[src/rtl/rom_access_arbiter_if.sv]
`default_nettype none
// ============================================================================
// Module      : rom_access_arbiter_if
// Description : Bundle of the requester handshake and ROM bus signals used
//               by rom_access_arbiter.
//               slave  : arbiter view (drives ACKs, RDATA, BUSY, ROM_*)
//               master : environment view (drives REQs, ADDRs, ROM_DATA)
//               Signals:
//                 REQ0/ADDR0, REQ1/ADDR1 : requester read requests
//                 ACK0/ACK1, RDATA       : one-cycle ack with read data
//                 BUSY                   : arbiter not idle
//                 ROM_ADDR, ROM_CS (active-low), ROM_OE, ROM_DATA : ROM bus
// Revision    : 1.0 - initial release
// ============================================================================
interface rom_access_arbiter_if #(
    parameter int WIDTH = 8,
    parameter int DEPTH = 5
);
    logic             REQ0;
    logic [DEPTH-1:0] ADDR0;
    logic             REQ1;
    logic [DEPTH-1:0] ADDR1;
    logic             ACK0;
    logic             ACK1;
    logic [WIDTH-1:0] RDATA;
    logic             BUSY;
    logic [DEPTH-1:0] ROM_ADDR;
    logic             ROM_CS;
    logic             ROM_OE;
    logic [WIDTH-1:0] ROM_DATA;

    modport slave (
        input  REQ0, ADDR0, REQ1, ADDR1, ROM_DATA,
        output ACK0, ACK1, RDATA, BUSY, ROM_ADDR, ROM_CS, ROM_OE
    );

    modport master (
        output REQ0, ADDR0, REQ1, ADDR1, ROM_DATA,
        input  ACK0, ACK1, RDATA, BUSY, ROM_ADDR, ROM_CS, ROM_OE
    );
endinterface
`default_nettype wire

[src/rtl/rom_access_arbiter.sv]
`default_nettype none
// ============================================================================
// Module      : rom_access_arbiter
// Description : Round-robin arbiter sharing one asynchronous-read ROM between
//               two requesters. Sequences the ROM chip select, output enable
//               and address, registers the returned word and acknowledges the
//               granted requester with a one-cycle pulse.
//               Ports:
//                 CLK : system clock, rising edge
//                 RST : asynchronous active-high reset
//                 bus : rom_access_arbiter_if.slave (requesters + ROM bus)
//               Parameters:
//                 WIDTH       : ROM word width
//                 DEPTH       : ROM address width
//                 WAIT_STATES : extra CS/OE cycles before sampling (0..15)
// Revision    : 1.0 - initial release
// ============================================================================
module rom_access_arbiter #(
    parameter int WIDTH       = 8,
    parameter int DEPTH       = 5,
    parameter int WAIT_STATES = 0
) (
    input  wire logic             CLK,
    input  wire logic             RST,
    rom_access_arbiter_if.slave   bus
);

    generate
        if (WAIT_STATES < 0 || WAIT_STATES > 15) begin : g_bad_wait_states
            $error("rom_access_arbiter: WAIT_STATES must be in 0..15");
        end
    endgenerate

    localparam logic [3:0] C_WAIT = 4'(WAIT_STATES);

    typedef enum logic [1:0] {
        ST_IDLE   = 2'd0,
        ST_ACCESS = 2'd1,
        ST_DONE   = 2'd2
    } state_t;

    state_t             r_state;
    state_t             w_state;
    logic [DEPTH-1:0]   r_addr,  w_addr;
    logic               r_cs,    w_cs;
    logic               r_oe,    w_oe;
    logic [WIDTH-1:0]   r_rdata, w_rdata;
    logic               r_ack0,  w_ack0;
    logic               r_ack1,  w_ack1;
    logic               r_busy,  w_busy;
    logic [3:0]         r_cnt,   w_cnt;
    logic               r_last,  w_last;   // id of the most recently served requester
    logic               r_gid,   w_gid;    // id of the requester owning the current access
    logic               w_grant;

    // ------------------------------------------------------------------------
    // State register (all outputs are registered here as well)
    // ------------------------------------------------------------------------
    always_ff @(posedge CLK or posedge RST) begin
        if (RST) begin
            r_state <= ST_IDLE;
            r_addr  <= '0;
            r_cs    <= 1'b1;
            r_oe    <= 1'b0;
            r_rdata <= '0;
            r_ack0  <= 1'b0;
            r_ack1  <= 1'b0;
            r_busy  <= 1'b0;
            r_cnt   <= 4'd0;
            r_last  <= 1'b1;   // so requester 0 wins the first tie
            r_gid   <= 1'b0;
        end else begin
            r_state <= w_state;
            r_addr  <= w_addr;
            r_cs    <= w_cs;
            r_oe    <= w_oe;
            r_rdata <= w_rdata;
            r_ack0  <= w_ack0;
            r_ack1  <= w_ack1;
            r_busy  <= w_busy;
            r_cnt   <= w_cnt;
            r_last  <= w_last;
            r_gid   <= w_gid;
        end
    end

    // ------------------------------------------------------------------------
    // Next-state and next-output logic
    // ------------------------------------------------------------------------
    always_comb begin
        w_state = r_state;
        w_addr  = r_addr;
        w_cs    = r_cs;
        w_oe    = r_oe;
        w_rdata = r_rdata;
        w_ack0  = 1'b0;    // acknowledges are single-cycle pulses
        w_ack1  = 1'b0;
        w_cnt   = r_cnt;
        w_last  = r_last;
        w_gid   = r_gid;
        // Single requester wins outright; on a tie the one not served last wins.
        w_grant = (bus.REQ0 && bus.REQ1) ? ~r_last : bus.REQ1;

        case (r_state)
            ST_IDLE: begin
                w_cs = 1'b1;
                w_oe = 1'b0;
                if (bus.REQ0 || bus.REQ1) begin
                    w_gid   = w_grant;
                    w_addr  = w_grant ? bus.ADDR1 : bus.ADDR0;
                    w_cs    = 1'b0;
                    w_oe    = 1'b1;
                    w_cnt   = C_WAIT;
                    w_state = ST_ACCESS;
                end
            end

            ST_ACCESS: begin
                if (r_cnt != 4'd0) begin
                    w_cnt = r_cnt - 4'd1;
                end else begin
                    w_rdata = bus.ROM_DATA;
                    w_cs    = 1'b1;
                    w_oe    = 1'b0;
                    w_ack0  = ~r_gid;
                    w_ack1  = r_gid;
                    w_last  = r_gid;
                    w_state = ST_DONE;
                end
            end

            ST_DONE: begin
                // No arbitration here: gives the requester one cycle to drop
                // or renew REQ before IDLE looks at it again.
                w_state = ST_IDLE;
            end

            default: begin
                w_cs    = 1'b1;
                w_oe    = 1'b0;
                w_state = ST_IDLE;
            end
        endcase

        w_busy = (w_state != ST_IDLE);
    end

    assign bus.ACK0     = r_ack0;
    assign bus.ACK1     = r_ack1;
    assign bus.RDATA    = r_rdata;
    assign bus.BUSY     = r_busy;
    assign bus.ROM_ADDR = r_addr;
    assign bus.ROM_CS   = r_cs;
    assign bus.ROM_OE   = r_oe;

endmodule
`default_nettype wire

[src/flat_wrapper.sv]
// flat-port wrapper written by rule: the top's interface ports become plain ports
module rom_access_arbiter_flat 
#(
    parameter int WIDTH       = 8,
    parameter int DEPTH       = 5,
    parameter int WAIT_STATES = 0
)
  (CLK, RST, bus_REQ0, bus_ADDR0, bus_REQ1, bus_ADDR1, bus_ROM_DATA, bus_ACK0, bus_ACK1, bus_RDATA, bus_BUSY, bus_ROM_ADDR, bus_ROM_CS, bus_ROM_OE);
  rom_access_arbiter_if #(.WIDTH(WIDTH), .DEPTH(DEPTH)) bus_i ();
  input  wire logic CLK;
  input  wire logic RST;
  input wire logic [$bits(bus_i.REQ0)-1:0] bus_REQ0;
  input wire logic [$bits(bus_i.ADDR0)-1:0] bus_ADDR0;
  input wire logic [$bits(bus_i.REQ1)-1:0] bus_REQ1;
  input wire logic [$bits(bus_i.ADDR1)-1:0] bus_ADDR1;
  input wire logic [$bits(bus_i.ROM_DATA)-1:0] bus_ROM_DATA;
  output wire logic [$bits(bus_i.ACK0)-1:0] bus_ACK0;
  output wire logic [$bits(bus_i.ACK1)-1:0] bus_ACK1;
  output wire logic [$bits(bus_i.RDATA)-1:0] bus_RDATA;
  output wire logic [$bits(bus_i.BUSY)-1:0] bus_BUSY;
  output wire logic [$bits(bus_i.ROM_ADDR)-1:0] bus_ROM_ADDR;
  output wire logic [$bits(bus_i.ROM_CS)-1:0] bus_ROM_CS;
  output wire logic [$bits(bus_i.ROM_OE)-1:0] bus_ROM_OE;
  assign bus_i.REQ0 = bus_REQ0;
  assign bus_i.ADDR0 = bus_ADDR0;
  assign bus_i.REQ1 = bus_REQ1;
  assign bus_i.ADDR1 = bus_ADDR1;
  assign bus_i.ROM_DATA = bus_ROM_DATA;
  assign bus_ACK0 = bus_i.ACK0;
  assign bus_ACK1 = bus_i.ACK1;
  assign bus_RDATA = bus_i.RDATA;
  assign bus_BUSY = bus_i.BUSY;
  assign bus_ROM_ADDR = bus_i.ROM_ADDR;
  assign bus_ROM_CS = bus_i.ROM_CS;
  assign bus_ROM_OE = bus_i.ROM_OE;
  rom_access_arbiter #(.WIDTH(WIDTH), .DEPTH(DEPTH), .WAIT_STATES(WAIT_STATES)) u_core (.CLK(CLK), .RST(RST), .bus(bus_i));
endmodule
[config.mk]
export PLATFORM = asap7
export DESIGN_NAME = rom_access_arbiter_flat
export DESIGN_NICKNAME = d
export VERILOG_FILES = /design/src/rtl/rom_access_arbiter_if.sv /design/src/rtl/rom_access_arbiter.sv /design/src/flat_wrapper.sv
export SDC_FILE = /design/constraint.sdc
export NUM_CORES = 1
export LEC_CHECK = 0
export BUFFER_PORTS_ARGS = -buffer_cell BUFx2_ASAP7_75t_R
export CAP_MARGIN = 25
export CORE_MARGIN = 1.2
export CORE_UTILIZATION = 50
export CORNER = BC
export CTS_BUF_LIST = BUFx8_ASAP7_75t_R
export CTS_CLUSTER_SIZE = 24
export DETAILED_ROUTE_END_ITERATION = 10
export PLACE_DENSITY_LB_ADDON = 0.2
export SLEW_MARGIN = 20
export SYNTH_ARGS = -nofsm -noshare
export SYNTH_HDL_FRONTEND = slang
export SYNTH_SLANG_ARGS = --single-unit
[constraint.sdc]
# times in ps, capacitances in fF
create_clock -name CLK -period 200 [get_ports CLK]
set_input_delay 10 -clock CLK [delete_from_list [all_inputs] [get_ports CLK]]
set_output_delay 10 -clock CLK [all_outputs]
set_load 5 [all_outputs]
[asap7_excerpts/config.mk]
# From asap7/config.mk (excerpt)
# A value set with ?= is a default, which the design's own settings replace.
export DONT_USE_CELLS          = *x1p*_ASAP7* *xp*_ASAP7*
export DONT_USE_CELLS          += SDF* ICG*
export MIN_ROUTING_LAYER       ?= M2
export MIN_CLK_ROUTING_LAYER   ?= M4
export MAX_ROUTING_LAYER       ?= M7
[asap7_excerpts/tech.lef]
# From asap7/lef/asap7_tech_1x_201209.lef (excerpt)
LAYER M1
  TYPE ROUTING ;
  DIRECTION VERTICAL ;
  PITCH 0.036 ;
  WIDTH 0.018 ;
END M1
LAYER M2
  TYPE ROUTING ;
  DIRECTION HORIZONTAL ;
  WIDTH 0.018 ;
  PITCH 0.045 0.036 ;
END M2
LAYER M3
  TYPE ROUTING ;
  DIRECTION VERTICAL ;
  PITCH 0.036 ;
  WIDTH 0.018 ;
END M3
LAYER M4
  TYPE ROUTING ;
  DIRECTION HORIZONTAL ;
  PITCH 0.048 ;
  WIDTH 0.024 ;
END M4
LAYER M5
  TYPE ROUTING ;
  DIRECTION VERTICAL ;
  PITCH 0.048 ;
  WIDTH 0.024 ;
END M5
LAYER M6
  TYPE ROUTING ;
  DIRECTION HORIZONTAL ;
  PITCH 0.064 ;
  WIDTH 0.032 ;
END M6
LAYER M7
  TYPE ROUTING ;
  DIRECTION VERTICAL ;
  PITCH 0.064 ;
  WIDTH 0.032 ;
  TYPE ROUTING ;
  DIRECTION VERTICAL ;
END M7
# From asap7/lef/asap7sc7p5t_28_R_1x_220121a.lef (excerpt)
SITE asap7sc7p5t
  CLASS CORE ;
  SIZE 0.054 BY 0.270 ;
END asap7sc7p5t
[asap7_excerpts/setRC.tcl]
# From asap7/setRC.tcl (excerpt)
# Resistance in kohm and capacitance in fF, per um of wire. Final timing uses extracted values instead.
set_layer_rc -layer M2 -resistance 4.62311E-02 -capacitance 1.84542E-01
set_layer_rc -layer M3 -resistance 3.63251E-02 -capacitance 1.53955E-01
set_layer_rc -layer M4 -resistance 2.03083E-02 -capacitance 1.89434E-01
set_layer_rc -layer M5 -resistance 1.93005E-02 -capacitance 1.71593E-01
set_layer_rc -layer M6 -resistance 1.18619E-02 -capacitance 1.76146E-01
set_layer_rc -layer M7 -resistance 1.25311E-02 -capacitance 1.47030E-01
set_wire_rc -signal -resistance 3.23151E-02 -capacitance 1.73323E-01
set_wire_rc -clock -resistance 5.13971E-02 -capacitance 1.44549E-01
[asap7_excerpts/cells.lib]
/* An excerpt, not the whole library; the values are those that the flow read. Cells: for some kinds
   of gate, the type with the most instances after synthesis of the first run. Some cells of the
   worst setup path after synthesis of the first run are included. Some of that path's arcs have
   their delay table, with only the index points near the path's slews and loads. Of an arc's
   conditions, only those that set its delay on the path are kept. All files have the units and
   conditions of the first. Everything else is left out. */
/* asap7/lib/NLDM/asap7sc7p5t_INVBUF_RVT_FF_nldm_220122.lib.gz */
library (asap7sc7p5t_INVBUF_RVT_FF_nldm_211120) {
  delay_model : table_lookup;
  capacitive_load_unit (1,ff);
  leakage_power_unit : "1pW";
  time_unit : "1ps";
  voltage_unit : "1V";
  nom_temperature : 0;
  nom_voltage : 0.77;
  operating_conditions (PVT_0P77V_0C) {
    process : 1;
    temperature : 0;
    voltage : 0.77;
  }
  lu_table_template (delay_template_7x7_x1) {
    variable_1 : input_net_transition;
    variable_2 : total_output_net_capacitance;
  }
  cell (BUFx2_ASAP7_75t_R) {
    area : 0.0729;
    pin (Y) {
      direction : output;
      function : "A";
      timing () {
        related_pin : "A";
        timing_sense : positive_unate;
        timing_type : combinational;
        cell_rise (delay_template_7x7_x1) {
          index_1 ("20, 40");
          index_2 ("5.76, 11.52");
          values ( \
            "23.4934, 31.2509", \
            "27.2907, 35.1222" \
          );
        }
      }
    }
    pin (A) {
      direction : input;
      capacitance : 0.577042;
    }
  }
  cell (INVx1_ASAP7_75t_R) {
    area : 0.04374;
    leakage_power () {
      value : 32.6162;
    }
    pin (Y) {
      direction : output;
      function : "!A";
    }
    pin (A) {
      direction : input;
      capacitance : 0.683716;
    }
  }
}
/* asap7/lib/NLDM/asap7sc7p5t_OA_RVT_FF_nldm_211120.lib.gz */
library (asap7sc7p5t_OA_RVT_FF_nldm_211120) {
  lu_table_template (delay_template_7x7_x1) {
    variable_1 : input_net_transition;
    variable_2 : total_output_net_capacitance;
  }
  cell (OA21x2_ASAP7_75t_R) {
    area : 0.10206;
    leakage_power () {
      value : 118.393;
    }
    pin (Y) {
      direction : output;
      function : "(A1 * B) + (A2 * B)";
      timing () {
        related_pin : "B";
        timing_sense : positive_unate;
        timing_type : combinational;
        when : "(A1 * !A2)";
        cell_rise (delay_template_7x7_x1) {
          index_1 ("5, 10");
          index_2 ("1.44, 2.88, 5.76");
          values ( \
            "16.2206, 18.7715, 23.1502", \
            "17.1387, 19.688, 24.067" \
          );
        }
      }
    }
    pin (A1) {
      direction : input;
      capacitance : 0.618357;
    }
    pin (A2) {
      direction : input;
      capacitance : 0.64849;
    }
    pin (B) {
      direction : input;
      capacitance : 0.636321;
    }
  }
}
/* asap7/lib/NLDM/asap7sc7p5t_SIMPLE_RVT_FF_nldm_211120.lib.gz */
library (asap7sc7p5t_SIMPLE_RVT_FF_nldm_250407) {
  lu_table_template (delay_template_7x7) {
    variable_1 : input_net_transition;
    variable_2 : total_output_net_capacitance;
  }
  cell (AND2x2_ASAP7_75t_R) {
    area : 0.08748;
    cell_leakage_power : 91.3895;
    leakage_power () {
      value : 91.3895;
    }
    pin (Y) {
      direction : output;
      function : "(A * B)";
    }
    pin (A) {
      direction : input;
      capacitance : 0.565527;
    }
    pin (B) {
      direction : input;
      capacitance : 0.577011;
    }
  }
  cell (AND4x1_ASAP7_75t_R) {
    area : 0.10206;
    pin (Y) {
      direction : output;
      function : "(A * B * C * D)";
      timing () {
        related_pin : "A";
        timing_sense : positive_unate;
        timing_type : combinational;
        cell_fall (delay_template_7x7) {
          index_1 ("20, 40");
          index_2 ("1.44, 2.88");
          values ( \
            "16.4886, 20.0408", \
            "19.836, 23.4686" \
          );
        }
      }
    }
    pin (A) {
      direction : input;
      capacitance : 0.65759;
    }
    pin (B) {
      direction : input;
      capacitance : 0.613859;
    }
    pin (C) {
      direction : input;
      capacitance : 0.612111;
    }
    pin (D) {
      direction : input;
      capacitance : 0.630056;
    }
  }
  cell (OR2x2_ASAP7_75t_R) {
    area : 0.08748;
    pin (Y) {
      direction : output;
      function : "(A) + (B)";
      timing () {
        related_pin : "B";
        timing_sense : positive_unate;
        timing_type : combinational;
        cell_rise (delay_template_7x7) {
          index_1 ("20, 40");
          index_2 ("1.44, 2.88");
          values ( \
            "17.8193, 20.1622", \
            "21.6832, 24.0893" \
          );
        }
      }
    }
    pin (A) {
      direction : input;
      capacitance : 0.574119;
    }
    pin (B) {
      direction : input;
      capacitance : 0.572042;
    }
  }
}
/* asap7/lib/NLDM/asap7sc7p5t_SEQ_RVT_FF_nldm_220123.lib */
library (asap7sc7p5t_SEQ_RVT_FF_nldm_220123) {
  lu_table_template (delay_template_7x7) {
    variable_1 : input_net_transition;
    variable_2 : total_output_net_capacitance;
  }
  cell (DFFASRHQNx1_ASAP7_75t_R) {
    area : 0.37908;
    leakage_power () {
      value : 190.671;
    }
    pin (QN) {
      direction : output;
      function : "IQN";
      timing () {
        related_pin : "CLK";
        timing_sense : non_unate;
        timing_type : rising_edge;
        cell_fall (delay_template_7x7) {
          index_1 ("5, 10, 20");
          index_2 ("2.88, 5.76");
          values ( \
            "46.7566, 56.3899", \
            "48.2945, 57.9249", \
            "51.0991, 60.73" \
          );
        }
      }
    }
    pin (CLK) {
      direction : input;
      capacitance : 0.503152;
    }
    pin (D) {
      direction : input;
      capacitance : 0.623429;
    }
    pin (RESETN) {
      direction : input;
      capacitance : 0.802909;
    }
    pin (SETN) {
      direction : input;
      capacitance : 1.16446;
    }
    ff (IQN,IQNN) {
      clear : "!SETN";
      clocked_on : "CLK";
      next_state : "!D";
      preset : "!RESETN";
    }
  }
}
# ---- Yosys cells after proc, flatten, opt, wreduce, memory -nomap -nowiden
# Index checks and enable logic that the tools add are counted.
dict set report word_totals {
  out_inout_bits 18
  ff_bits 26
  inputBits 22
  wordCells 49
}
dict set report classes {
  bitwise 4
  n_mux 18
  n_addsub 1
  n_eq_ne 5
  n_reduce_logical 10
}
# operator n
set op_table {}
lappend op_table {{1-bit two-way mux} 9}
lappend op_table {{4-bit two-way mux} 2}
lappend op_table {{4-bit one-hot mux with 2 select lines} 1}
lappend op_table {{1-bit one-hot mux with 3 select lines} 2}
lappend op_table {{2-bit AND reduction} 3}
lappend op_table {{5-bit two-way mux} 1}
lappend op_table {{2-bit two-way mux} 2}
lappend op_table {{2-bit by 1-bit inequality test with 1-bit output, second input constant} 2}
lappend op_table {{1-bit NOT} 4}
lappend op_table {{2-bit one-hot mux with 2 select lines} 1}
lappend op_table {{2-bit nonzero test} 2}
lappend op_table {{4-bit nonzero test} 1}
lappend op_table {{4-bit by 1-bit subtractor with 4-bit output, second input constant} 1}
lappend op_table {{3-bit AND reduction} 1}
lappend op_table {{2-bit by 1-bit == test with 1-bit output, second input constant} 1}
lappend op_table {{2-bit == test, second input constant} 1}
lappend op_table {{2-bit zero test} 1}
lappend op_table {{2-bit inequality test, second input constant} 1}
lappend op_table {{1-bit logical AND} 1}
lappend op_table {{1-bit logical OR} 1}

# ---- Longest topological paths before layout
# Gate-level depths: netlist of the first run.
dict set report logic_depth {
  word_depth 4
  ltp_mapped 6
  mapped_depth_nobuf 5
}

# ---- Least setup slack after synthesis of the first run
# Ideal clock, no wire load.
dict set report synth_timing {
  path_kind {reg-to-reg}
  startpoint {register u_core.r_cnt[0]}
  endpoint {register u_core.r_rdata[0], in the netlist u_core.bus.RDATA[0]}
  required_ps 185.3
  stages_incl_launch_ff 6
  setup_slack_ps 41.4
  setup_time_ps 14.7
  period_less_slack_ps 158.6
  path_buffers 1
  arrival_time_ps 143.9
  cell_sequence {DFFASRHQNx1 -> AND4x1 -> NAND3x1 -> BUFx2 -> OR2x2 -> OA21x2}
}
dict set report synth_via {
  elab_chain_cells 3
}
# item line
set synth_rtl {}
lappend synth_rtl {{start, declared} rom_access_arbiter.sv:51} ;# logic [3:0] r_cnt, w_cnt;
lappend synth_rtl {{start signal, assigned} rom_access_arbiter.sv:81} ;# r_cnt <= w_cnt;
lappend synth_rtl {{4-bit nonzero test} rom_access_arbiter.sv:119} ;# if (r_cnt != 4'd0) begin
lappend synth_rtl {{1-bit NOT (no source line)} -}
lappend synth_rtl {{2-bit AND reduction (no source line)} -}
lappend synth_rtl {{end signal, assigned} rom_access_arbiter.sv:77} ;# r_rdata <= w_rdata;
lappend synth_rtl {{end, declared} rom_access_arbiter.sv:47} ;# logic [WIDTH-1:0] r_rdata, w_rdata;
# Every way passes these cells.
# A chain may end at the register's enable or synchronous reset.

# ---- Worst setup path after layout of the first run
dict set report layout_timing {
  startpoint {register u_core.r_cnt[0]}
  endpoint {register u_core.r_rdata[1], in the netlist u_core.bus.RDATA[1]}
}
# Same word-level chain as after synthesis.

# ---- Use of the excerpt's cells after synthesis of the first run
# cell n area_um2
set synth_cells_by_type {}
lappend synth_cells_by_type {DFFASRHQNx1 26 9.856}
lappend synth_cells_by_type {INVx1 24 1.050}
lappend synth_cells_by_type {OA21x2 10 1.021}
lappend synth_cells_by_type {AND2x2 8 0.700}
lappend synth_cells_by_type {OR2x2 8 0.700}
lappend synth_cells_by_type {AND4x1 2 0.204}
lappend synth_cells_by_type {BUFx2 1 0.073}
lappend synth_cells_by_type {{other types (20)} 41 4.374}
lappend synth_cells_by_type {total 120 17.977}

# ---- Slew, load and delay along the worst setup path after synthesis of the first run
# Ideal clock, no wire load.
dict set report synth_path_start {
  path_kind {reg-to-reg}
  launch_clk_at_ps 0.0
}
# cell arc edges input_slew_ps fanout output_load_fF cell_delay_ps out_arrival_ps
set synth_path_arcs {}
lappend synth_path_arcs {DFFASRHQNx1 CLK->QN rise->fall 0.0 6 4.32 50.0 50.0}
lappend synth_path_arcs {AND4x1 A->Y fall->fall 33.6 2 1.93 20.0 70.0}
lappend synth_path_arcs {NAND3x1 C->Y fall->rise 12.3 2 1.90 16.6 86.6}
lappend synth_path_arcs {BUFx2 A->Y rise->rise 21.8 10 6.77 25.2 111.8}
lappend synth_path_arcs {OR2x2 B->Y rise->rise 23.1 1 0.64 17.1 129.0}
lappend synth_path_arcs {OA21x2 B->Y rise->rise 6.0 1 0.62 15.0 143.9}
dict set report synth_capture {
  arrival_time_ps 143.9
  required_ps 185.3
  setup_slack_ps 41.4
}

==> impl_metrics.csv, run 1 <==
group,metric,value,unit
status,outcome,"complete, no violations",
grt,overflow,0,
route,drt-initial-drc-count,51,
timing,finClkSkew,1.48,ps
critical_path,crit_type,"reg2reg",
power,ir_worst_vdd,12.1,mV
critical_path,rr_endpoint,"u_core.bus.RDATA[1]",
placement,numPortBuffers,39,
floorplan,die_area,70.5,µm²
synthesis,syn-cell-area,18.0,µm²
layout,diodes,0,
timing,setup_tns,0,ps
floorplan,rows,21,
route,wl,348,µm
synthesis,synthAdderAreaFrac,0,%
layout,area_growth,34.6,%
floorplan,die_h,8.40,µm
placement,routabilityCongestion,0.516,
layout,final_common_cell,"BUFx2",
critical_path,path_delay_family,"simple AND/OR/NAND/NOR gates",
timing,slew_violations,0,
route,viasPerCell,5.50,
synthesis,yosys.area_share.simple,17.8,%
layout,drive_above_1_share,46.4,%
power,p_leak,11.3,nW
synthesis,synth_comb_area_leader,"compound AO/OA/AOI/OAI gates",
critical_path,cp.arrival,190,ps
critical_path,cp_max_fo,10,
synthesis,synth_xor_area_share,0,%
timing,finalSetupViolations,0,
critical_path,worst_path_max_delay_cell,"DFFASRHQNx1",
layout,final_cells,238,
critical_path,crit_required,223,ps
route,route.detailed.drc,0,
floorplan,core_area,33.7,µm²
route,wl_per_cell,1.46,µm
synthesis,ys_seq_elements,26,
layout,final_cell_mix,"BUFx2, DFFASRHQNx1, TIEHIx1, INVx1, OA21x2",
critical_path,r2r-start,"u_core.r_cnt[0]",
floorplan,io_pins,40,
placement,placedCellCount,225,
synthesis,synth_top_area_share,54.8,%
clock_network,clockBufferDepth,2,
layout,fin_nets,219,
clock_network,htreeDepth,1,
critical_path,crit_chain,"AND4x1, NAND3x1, BUFx3, OR2x2, OA21x2",
critical_path,rr_worst_depth,5,
synthesis,synth_seq_area_share,54.8,%
clock_network,cts.reportedPaths.clkPinSlew,14,ps
route,firstDrtPassIters,2,
worst_hold_path,hp-class,"in2reg",
layout,multi_input_area,6.52,µm²
clock_network,insertion_delay,35,ps
synthesis,ys_types,27,
clock_network,cts_made_buffers,3,
synthesis,syn_inst,120,
critical_path,worstSetupEndpointType,"flip-flop",
power,p_per_area,45900,nW/µm²
grt,grt_usage,6.56,%
timing,max_clock_freq,5980,MHz
clock_network,clock-sinks,26,
critical_path,cp.depth,5,
timing,rsz0062_at_grt,"no",
route,ant_nets,0,
layout,seqCellArea,9.86,µm²
grt,grt_max_degree,17,
run,max_cap_viol_count,0,
floorplan,start_util,53.4,%
clock_network,cts-root-buf,"BUFx8",
critical_path,critPathCapture,"u_core.bus.RDATA[1]",
worst_hold_path,min_path_cells,3,
grt,grt_pass1_wl,585,µm
timing,hold_viol,0,
critical_path,cp-start-kind,"flip-flop",
layout,fillCellCount,172,
floorplan,fp.dieW,8.40,µm
synthesis,synth_compound_gate_area_share,18.4,%
timing,period_needed,167,ps
synthesis,yosys-top-cells-area,"DFFASRHQNx1, INVx1, OA21x2, OA22x2, AND2x2",
clock_network,cts_resized,0,
synthesis,syn_avg_cell_area,0.150,µm²
synthesis,yosys_warnings,1,
timing,tightest_slew,102,ps
critical_path,path_buf_inv,1,
critical_path,critPathLaunch,"u_core.r_cnt[0]",
timing,slew_headroom,68.2,%
grt,grt_pass1_vias,1310,
placement,place_hpwl,272,µm
critical_path,cpPeakStageDelay,56,ps
critical_path,rrSetupSlack,33,ps
route,vias,1308,
synthesis,synth_top_area_cell,"DFFASRHQNx1",
clock_network,cts_tree,"built",
timing,finalCritPeriodShare,83.6,%
layer usage:
layer	vias to the layer above	routed length, µm	GRT usage (%)
M7	-	0	0
M2	689	110	13.0
M1	505	-	-
M6	0	0	0
M5	0	29	3.30
M4	29	32	2.68
M3	85	175	13.3
logic make-up after synthesis:
logic type	Yosys count
AOI/OAI and AO/OA	30
buffers and inverters	29
DFF	26
other	1
and+or+nand+nor	34
worst reg2reg max path: stages, from the launching register on:
cell and delay [ps]:
DFFASRHQNx1 56, AND4x1 23, NAND3x1 19, BUFx3 22, OR2x2 20, OA21x2 15
final cells by class:
type / count / share of cell area, %
tie cells: 26 / 4.70
multi-input cells: 64 / 26.9
inverters: 25 / 4.58
well taps: 42 / 5.06
repair buffers: 51 / 15.5
clock inverters: 1 / 0.301
clock buffers: 3 / 2.17
flip-flops and latches: 26 / 40.7
through the flow:
| step | worst slack [ps] | total power, mW | util (%) | cell area, µm² | hold slack [ps] |
|---|---|---|---|---|---|
| floorplan | 41.4 | 0.869 | - | 19.1 | 25.3 |
| global placement | 38.9 | 0.969 | 68.1 | 22.9 | 35.3 |
| detailed placement | 35.5 | 0.980 | 68.1 | 22.9 | 35.6 |
| CTS | 33.4 | 1.12 | 71.9 | 24.2 | 2.92 |
| global route | 27.1 | 1.15 | 71.9 | 24.2 | 2.13 |
| finish | 32.9 | 1.11 | 71.9 | 24.2 | 2.43 |
worst min-delay path by stage:
stage                                from                     end  slack (ps)
after global routing         bus_ADDR0[4]  u_core.bus.ROM_ADDR[4]           2
after detailed placement              RST     u_core.bus.RDATA[6]          36
final                        bus_ADDR0[1]  u_core.bus.ROM_ADDR[1]           2
after global placement                RST     u_core.bus.RDATA[7]          35
after CTS                    bus_ADDR0[2]  u_core.bus.ROM_ADDR[2]           3
after floorplan           bus_ROM_DATA[0]     u_core.bus.RDATA[0]          25
state kept, by name, indices dropped and copies added, names as in the netlist:
| register | cells |
|---|---|
| u_core.bus.ROM_OE | 1 |
| u_core.bus.ACK0 | 1 |
| u_core.r_cnt | 4 |
| u_core.bus.ROM_ADDR | 5 |
| u_core.r_last | 1 |
| u_core.bus.RDATA | 8 |
| u_core.bus.BUSY | 1 |
| u_core.bus.ROM_CS | 1 |
| u_core.r_gid | 1 |
| u_core.bus.ACK1 | 1 |
| u_core.r_state | 2 |
power breakdown:
| group | total [mW] | internal [mW] | switching [mW] |
|---|---|---|---|
| sequential | 0.375 | 0.327 | 0.0475 |
| combinational | 0.602 | 0.265 | 0.337 |
| clock | 0.133 | 0.0709 | 0.0621 |
| total | 1.11 | 0.664 | 0.446 |
cells in the mapped netlist:
library cell and number:
AO21x1 8, OAI22x1 1, BUFx2 1, OA21x2 10, OR2x2 8, DFFASRHQNx1 26, NAND2x1 6, OR3x2 1
OA22x2 5, INVx2 1, INVx1 24, AND4x1 2, NOR2x1 3, AO21x2 1, OAI21x1 2, AND3x1 2
NAND3x1 1, OR3x4 1, AO221x1 1, OR3x1 1, TIEHIx1 1, BUFx3 1, AND2x2 8, OA211x2 1
BUFx6f 2, NOR3x1 1, AOI21x1 1
timing repair:
item / in CTS / in global routing
setup buffers: 0 / 0
hold endpoints to repair: 21 / 0
hold buffers: 9 / 0
No activity file was read; power rests on OpenSTA's default activity.
==> run 2, diff against run 1 <==
==> constraint.sdc (replaced) <==
# times in ps, capacitances in fF
create_clock -name CLK -period 165 [get_ports CLK]
set_input_delay 8.25 -clock CLK [delete_from_list [all_inputs] [get_ports CLK]]
set_output_delay 8.25 -clock CLK [all_outputs]
set_load 5 [all_outputs]
==> run 2 against run 1 <==
Net effect:
- count of clock-buffer cells in the layout is the same
- hold slack lost 1.5 ps
- register-to-register slack lost 26 ps
- critical endpoint is now u_core.r_cnt[2]
- setup slack lost 26 ps
- combinational power grew 29%
- design area grew 3.6%
- global-route usage is essentially flat
- first-iteration DRC count shrank 53%
==> impl_metrics.csv, run 2 (synthesized netlist as in run 1, its figures left out) <==
group,metric,value,unit
critical_path,path_delay_family,"simple AND/OR/NAND/NOR gates",
route,route.detailed.drc,0,
timing,finClkSkew,1.68,ps
timing,slew_violations,0,
layout,diodes,0,
grt,overflow,0,
status,outcome,"complete, no violations",
floorplan,core_area,33.7,µm²
critical_path,cpPeakStageDelay,45,ps
layout,area_growth,39.4,%
critical_path,cp-start-kind,"flip-flop",
clock_network,cts.reportedPaths.clkPinSlew,14,ps
grt,grt_usage,6.56,%
route,firstDrtPassIters,2,
timing,finalSetupViolations,0,
layout,final_common_cell,"BUFx2",
critical_path,crit_chain,"INVx1, OR3x1, NAND2x1, AO221x1",
critical_path,cp.arrival,180,ps
clock_network,cts-root-buf,"BUFx8",
timing,setup_tns,0,ps
grt,grt_pass1_wl,585,µm
placement,place_hpwl,276,µm
route,wl,345,µm
clock_network,cts_tree,"built",
route,vias,1373,
floorplan,die_area,70.5,µm²
clock_network,cts_made_buffers,3,
power,p_per_area,55300,nW/µm²
clock_network,holdBufCountCts,10,
timing,tightest_slew,58.6,ps
power,p_leak,12.1,nW
layout,largest_reg_flops,8,
clock_network,clockBufferDepth,2,
timing,rsz0062_at_grt,"no",
layout,drive_above_1_share,49.0,%
grt,grt_pass1_vias,1376,
clock_network,cts_setup_buffers,0,
layout,fillCellCount,185,
worst_hold_path,hp-class,"in2reg",
critical_path,worstSetupEndpointType,"flip-flop",
critical_path,cp_max_fo,9,
layout,final_cell_mix,"BUFx2, DFFASRHQNx1, TIEHIx1, INVx1, BUFx3",
floorplan,die_h,8.40,µm
placement,numPortBuffers,39,
timing,max_clock_freq,6310,MHz
clock_network,htreeDepth,1,
critical_path,worst_path_max_delay_cell,"DFFASRHQNx1",
timing,finalCritPeriodShare,96.0,%
floorplan,start_util,53.4,%
layout,fin_nets,229,
floorplan,io_pins,40,
critical_path,crit_required,187,ps
timing,slew_headroom,81.7,%
critical_path,crit_type,"reg2reg",
grt,grt_max_degree,16,
floorplan,rows,21,
route,viasPerCell,5.54,
clock_network,clock-sinks,26,
clock_network,cts_resized,0,
timing,hold_viol,0,
timing,fin_hold_ws,0.908,ps
route,ant_nets,0,
route,drt-initial-drc-count,24,
critical_path,path_buf_inv,1,
power,ir_worst_vdd,16.1,mV
run,max_cap_viol_count,0,
timing,period_needed,158,ps
floorplan,fp.dieW,8.40,µm
route,wl_per_cell,1.39,µm
clock_network,insertion_delay,35,ps
placement,routabilityCongestion,0.507,
## run 2: changes by cell type in the layout (fill, tap and decap cells not counted), sizes merged
cell	before	now
BUF	54	64
## run 2: report_power, final
group          switching [mW]  leakage (nW)  internal [mW]
sequential             0.0511          3.04          0.397
combinational           0.421          8.57          0.354
clock                  0.0774         0.506         0.0860
## run 2: metal layers
layer | share of wire [%] | track usage [%] | wire length, µm
M6 | 0 | 0 | 0
M3 | 48 | 12.6 | 164
M4 | 8.7 | 2.44 | 30
M2 | 34 | 13.4 | 116
M5 | 9.3 | 4.23 | 32
M7 | 0 | 0 | 0
## run 2: final timing paths
kind,endpoint,slack [ps],depth (start not counted),startpoint
setup reg to reg,u_core.r_cnt[2],7,4,u_core.r_state[0]
hold reg to reg,u_core.bus.ACK1,45,1,u_core.r_gid
setup / recovery,u_core.r_cnt[2],7,4,u_core.r_state[0]
max in group asynchronous,u_core.r_state[1],112,5,RST
hold / removal,u_core.bus.ROM_ADDR[4],0.9,3,bus_ADDR0[4]
min in group asynchronous,u_core.bus.RDATA[4],8,4,RST
## run 2: area by class of cell
| cell class | instances | area, µm² | area share, % |
|---|---|---|---|
| sequential | 26 | 9.86 | 39.3 |
| timing repair buffer | 61 | 4.62 | 18.4 |
| inverter | 25 | 1.11 | 4.42 |
| multi-input combinational | 64 | 6.52 | 26.0 |
| clock buffer | 3 | 0.525 | 2.09 |
| tap | 42 | 1.22 | 4.89 |
| tie | 26 | 1.14 | 4.54 |
| clock inverter | 1 | 0.0729 | 0.291 |
## run 2: tightest hold or removal path, cell delays in order
cell and delay [ps]:
BUFx2 10, AND2x2 13, OA22x2 17
## run 2: through the flow
stage / power [mW] / instance area (µm²) / util, % / cells / worst slack, ps
after global routing: 1.44 / 25.1 / 74.4 / 248 / 3.75
final: 1.39 / 25.1 / 74.4 / 248 / 6.63
after global placement: 1.22 / 23.7 / 70.5 / 234 / 11.1
after floorplan: 1.05 / 19.1 / - / 145 / 6.39
after detailed placement: 1.23 / 23.7 / 70.5 / 234 / 9.39
after CTS: 1.39 / 25.1 / 74.4 / 248 / 8.62
==> run 3, diff against run 2 <==
--- a/config.mk
+++ b/config.mk
@@ -5,14 +5,15 @@
 export SDC_FILE = /design/constraint.sdc
 export NUM_CORES = 1
 export LEC_CHECK = 0
-export BUFFER_PORTS_ARGS = -buffer_cell BUFx2_ASAP7_75t_R
 export CAP_MARGIN = 25
 export CORE_MARGIN = 1.2
 export CORE_UTILIZATION = 50
 export CORNER = BC
 export CTS_BUF_LIST = BUFx8_ASAP7_75t_R
+export CTS_CLUSTER_DIAMETER = 5
 export CTS_CLUSTER_SIZE = 24
 export DETAILED_ROUTE_END_ITERATION = 10
+export DONT_BUFFER_PORTS = 1
 export PLACE_DENSITY_LB_ADDON = 0.2
 export SLEW_MARGIN = 20
 export SYNTH_ARGS = -nofsm -noshare
==> run 3 against run 2 <==
Net effect:
- die area unchanged
- design area down 4.1%
- first-iteration DRC count up 120%
- non-clock buffer count down 14
- register-to-register slack about the same
- count of clock-buffer cells in the layout unchanged
- core utilization down 3.0 points
- power down 5.5%
- clock skew down 0.28 ps
- combinational power down 9.8%
- routed wire length up 3.5%
- critical path type unchanged
==> impl_metrics.csv, run 3 (synthesized netlist as in run 1, its figures left out) <==
group,metric,value,unit
critical_path,cp.arrival,181,ps
power,p_leak,11.4,nW
layout,final_cell_mix,"BUFx2, DFFASRHQNx1, TIEHIx1, INVx1, BUFx3",
route,drt-m2-wl,112,µm
floorplan,die_h,8.40,µm
grt,grt_pass1_vias,1313,
clock_network,htreeDepth,1,
grt,overflow,0,
timing,finalSetupViolations,0,
clock_network,cts_made_buffers,3,
placement,numPortBuffers,0,
clock_network,clockBufferDepth,2,
floorplan,fp.dieW,8.40,µm
critical_path,cp_max_fo,10,
clock_network,clock-sinks,26,
power,p_per_area,54500,nW/µm²
grt,grt_max_degree,16,
route,viasPerCell,5.62,
floorplan,io_pins,40,
timing,finalCritPeriodShare,95.9,%
route,drt-initial-drc-count,53,
power,ir_worst_vdd,13.2,mV
critical_path,rrSetupSlack,7,ps
critical_path,cp-start-kind,"flip-flop",
route,route.m3.wl,180,µm
run,max_cap_viol_count,0,
timing,tightest_slew,46.7,ps
placement,routabilityCongestion,0.510,
layout,largest_reg_flops,8,
timing,setup_tns,0,ps
clock_network,insertion_delay,35,ps
timing,max_clock_freq,6320,MHz
timing,hold_viol,0,
floorplan,rows,21,
clock_network,cts_resized,0,
critical_path,worstSetupEndpointType,"flip-flop",
route,firstDrtPassIters,2,
floorplan,core_area,33.7,µm²
critical_path,rr_endpoint,"u_core.bus.RDATA[2]",
route,wl_m4,35,µm
timing,slew_violations,0,
layout,drive_above_1_share,45.3,%
critical_path,crit_required,188,ps
critical_path,critPathCapture,"u_core.bus.RDATA[2]",
timing,slew_headroom,85.4,%
clock_network,cts_tree,"built",
layout,final_common_cell,"BUFx2",
route,dr.max_layer_used,"M5",
status,outcome,"complete, no violations",
floorplan,die_area,70.5,µm²
layout,fin_nets,215,
placement,place_hpwl,262,µm
power,total_power,1.31,mW
layout,diodes,0,
critical_path,rr_worst_depth,5,
layout,area_growth,33.7,%
worst_hold_path,hp-class,"in2reg",
critical_path,r2r-start,"u_core.r_cnt[2]",
floorplan,start_util,53.4,%
grt,grt_usage,6.45,%
timing,rsz0062_at_grt,"no",
critical_path,critPathLaunch,"u_core.r_cnt[2]",
grt,grt_pass1_wl,573,µm
route,wl_per_cell,1.53,µm
critical_path,crit_type,"reg2reg",
route,wl,357,µm
route,ant_nets,0,
clock_network,cts-root-buf,"BUFx8",
timing,period_needed,158,ps
clock_network,cts.reportedPaths.clkPinSlew,14,ps
route,route.detailed.drc,0,
timing,finClkSkew,1.40,ps
route,vias,1315,
## run 3: cell types whose count changed in the layout (fill, tap and decap cells not counted)
cell	delta
BUFx2	-14
## run 3: per-stage QoR
step / hold slack [ps] / utilization [%] / setup slack, ps / instance area, µm² / instances
global placement: 11.5 / 61.8 / 8.57 / 20.8 / 194
global route: 1.14 / 71.4 / 2.16 / 24.0 / 234
detailed placement: 12.3 / 61.8 / 5.12 / 20.8 / 194
floorplan: 23.5 / - / 6.39 / 19.1 / 145
finish: 1.64 / 71.4 / 6.71 / 24.0 / 234
CTS: 1.33 / 71.1 / 4.10 / 24.0 / 233
## run 3: how the worst min path moves through the flow
stage | start | endpoint | slack [ps] | depth (start not counted)
2_1_floorplan | bus_ROM_DATA[0] | u_core.bus.RDATA[0] | 24 | 2
3_3_place_gp | RST | u_core.bus.RDATA[6] | 11 | 1
3_5_place_dp | RST | u_core.bus.RDATA[4] | 12 | 1
4_1_cts | bus_ADDR1[0] | u_core.bus.ROM_ADDR[0] | 1 | 3
5_1_grt | bus_ADDR1[3] | u_core.bus.ROM_ADDR[3] | 1 | 3
6_report | bus_ADDR1[0] | u_core.bus.ROM_ADDR[0] | 2 | 3
## run 3: worst max-delay path: stages, from the launching register on
cell,delay (ps)
DFFASRHQNx1,48
AND4x1,22
NAND3x1,18
BUFx3,23
OR2x2,17
OA21x2,15
## run 3: power breakdown
group | switching [mW] | internal (mW)
clock | 0.0754 | 0.0860
combinational | 0.407 | 0.292
sequential | 0.0525 | 0.397
## run 3: area by class of cell
| cell class | instances | area (µm²) |
|---|---|---|
| clock inverter | 1 | 0.0729 |
| timing repair buffer | 47 | 3.60 |
| clock buffer | 3 | 0.525 |
| fill | 157 | 9.64 |
| multi-input combinational | 64 | 6.52 |
| tap | 42 | 1.22 |
| sequential | 26 | 9.86 |
| tie | 26 | 1.14 |
| inverter | 25 | 1.11 |
## run 3: timing repair
item,in CTS,in global routing
hold endpoints to repair,23,0
hold buffers,35,0
setup buffers,0,1
endpoints found under the setup margin,0,2
## run 3: layer usage
| metal | track usage, % | vias to the layer above |
|---|---|---|
| M1 | - | 497 |
| M2 | 12.8 | 694 |
| M3 | 13.6 | 95 |
| M4 | 2.21 | 29 |
| M5 | 3.11 | 0 |
| M6 | 0 | 0 |
| M7 | 0 | - |
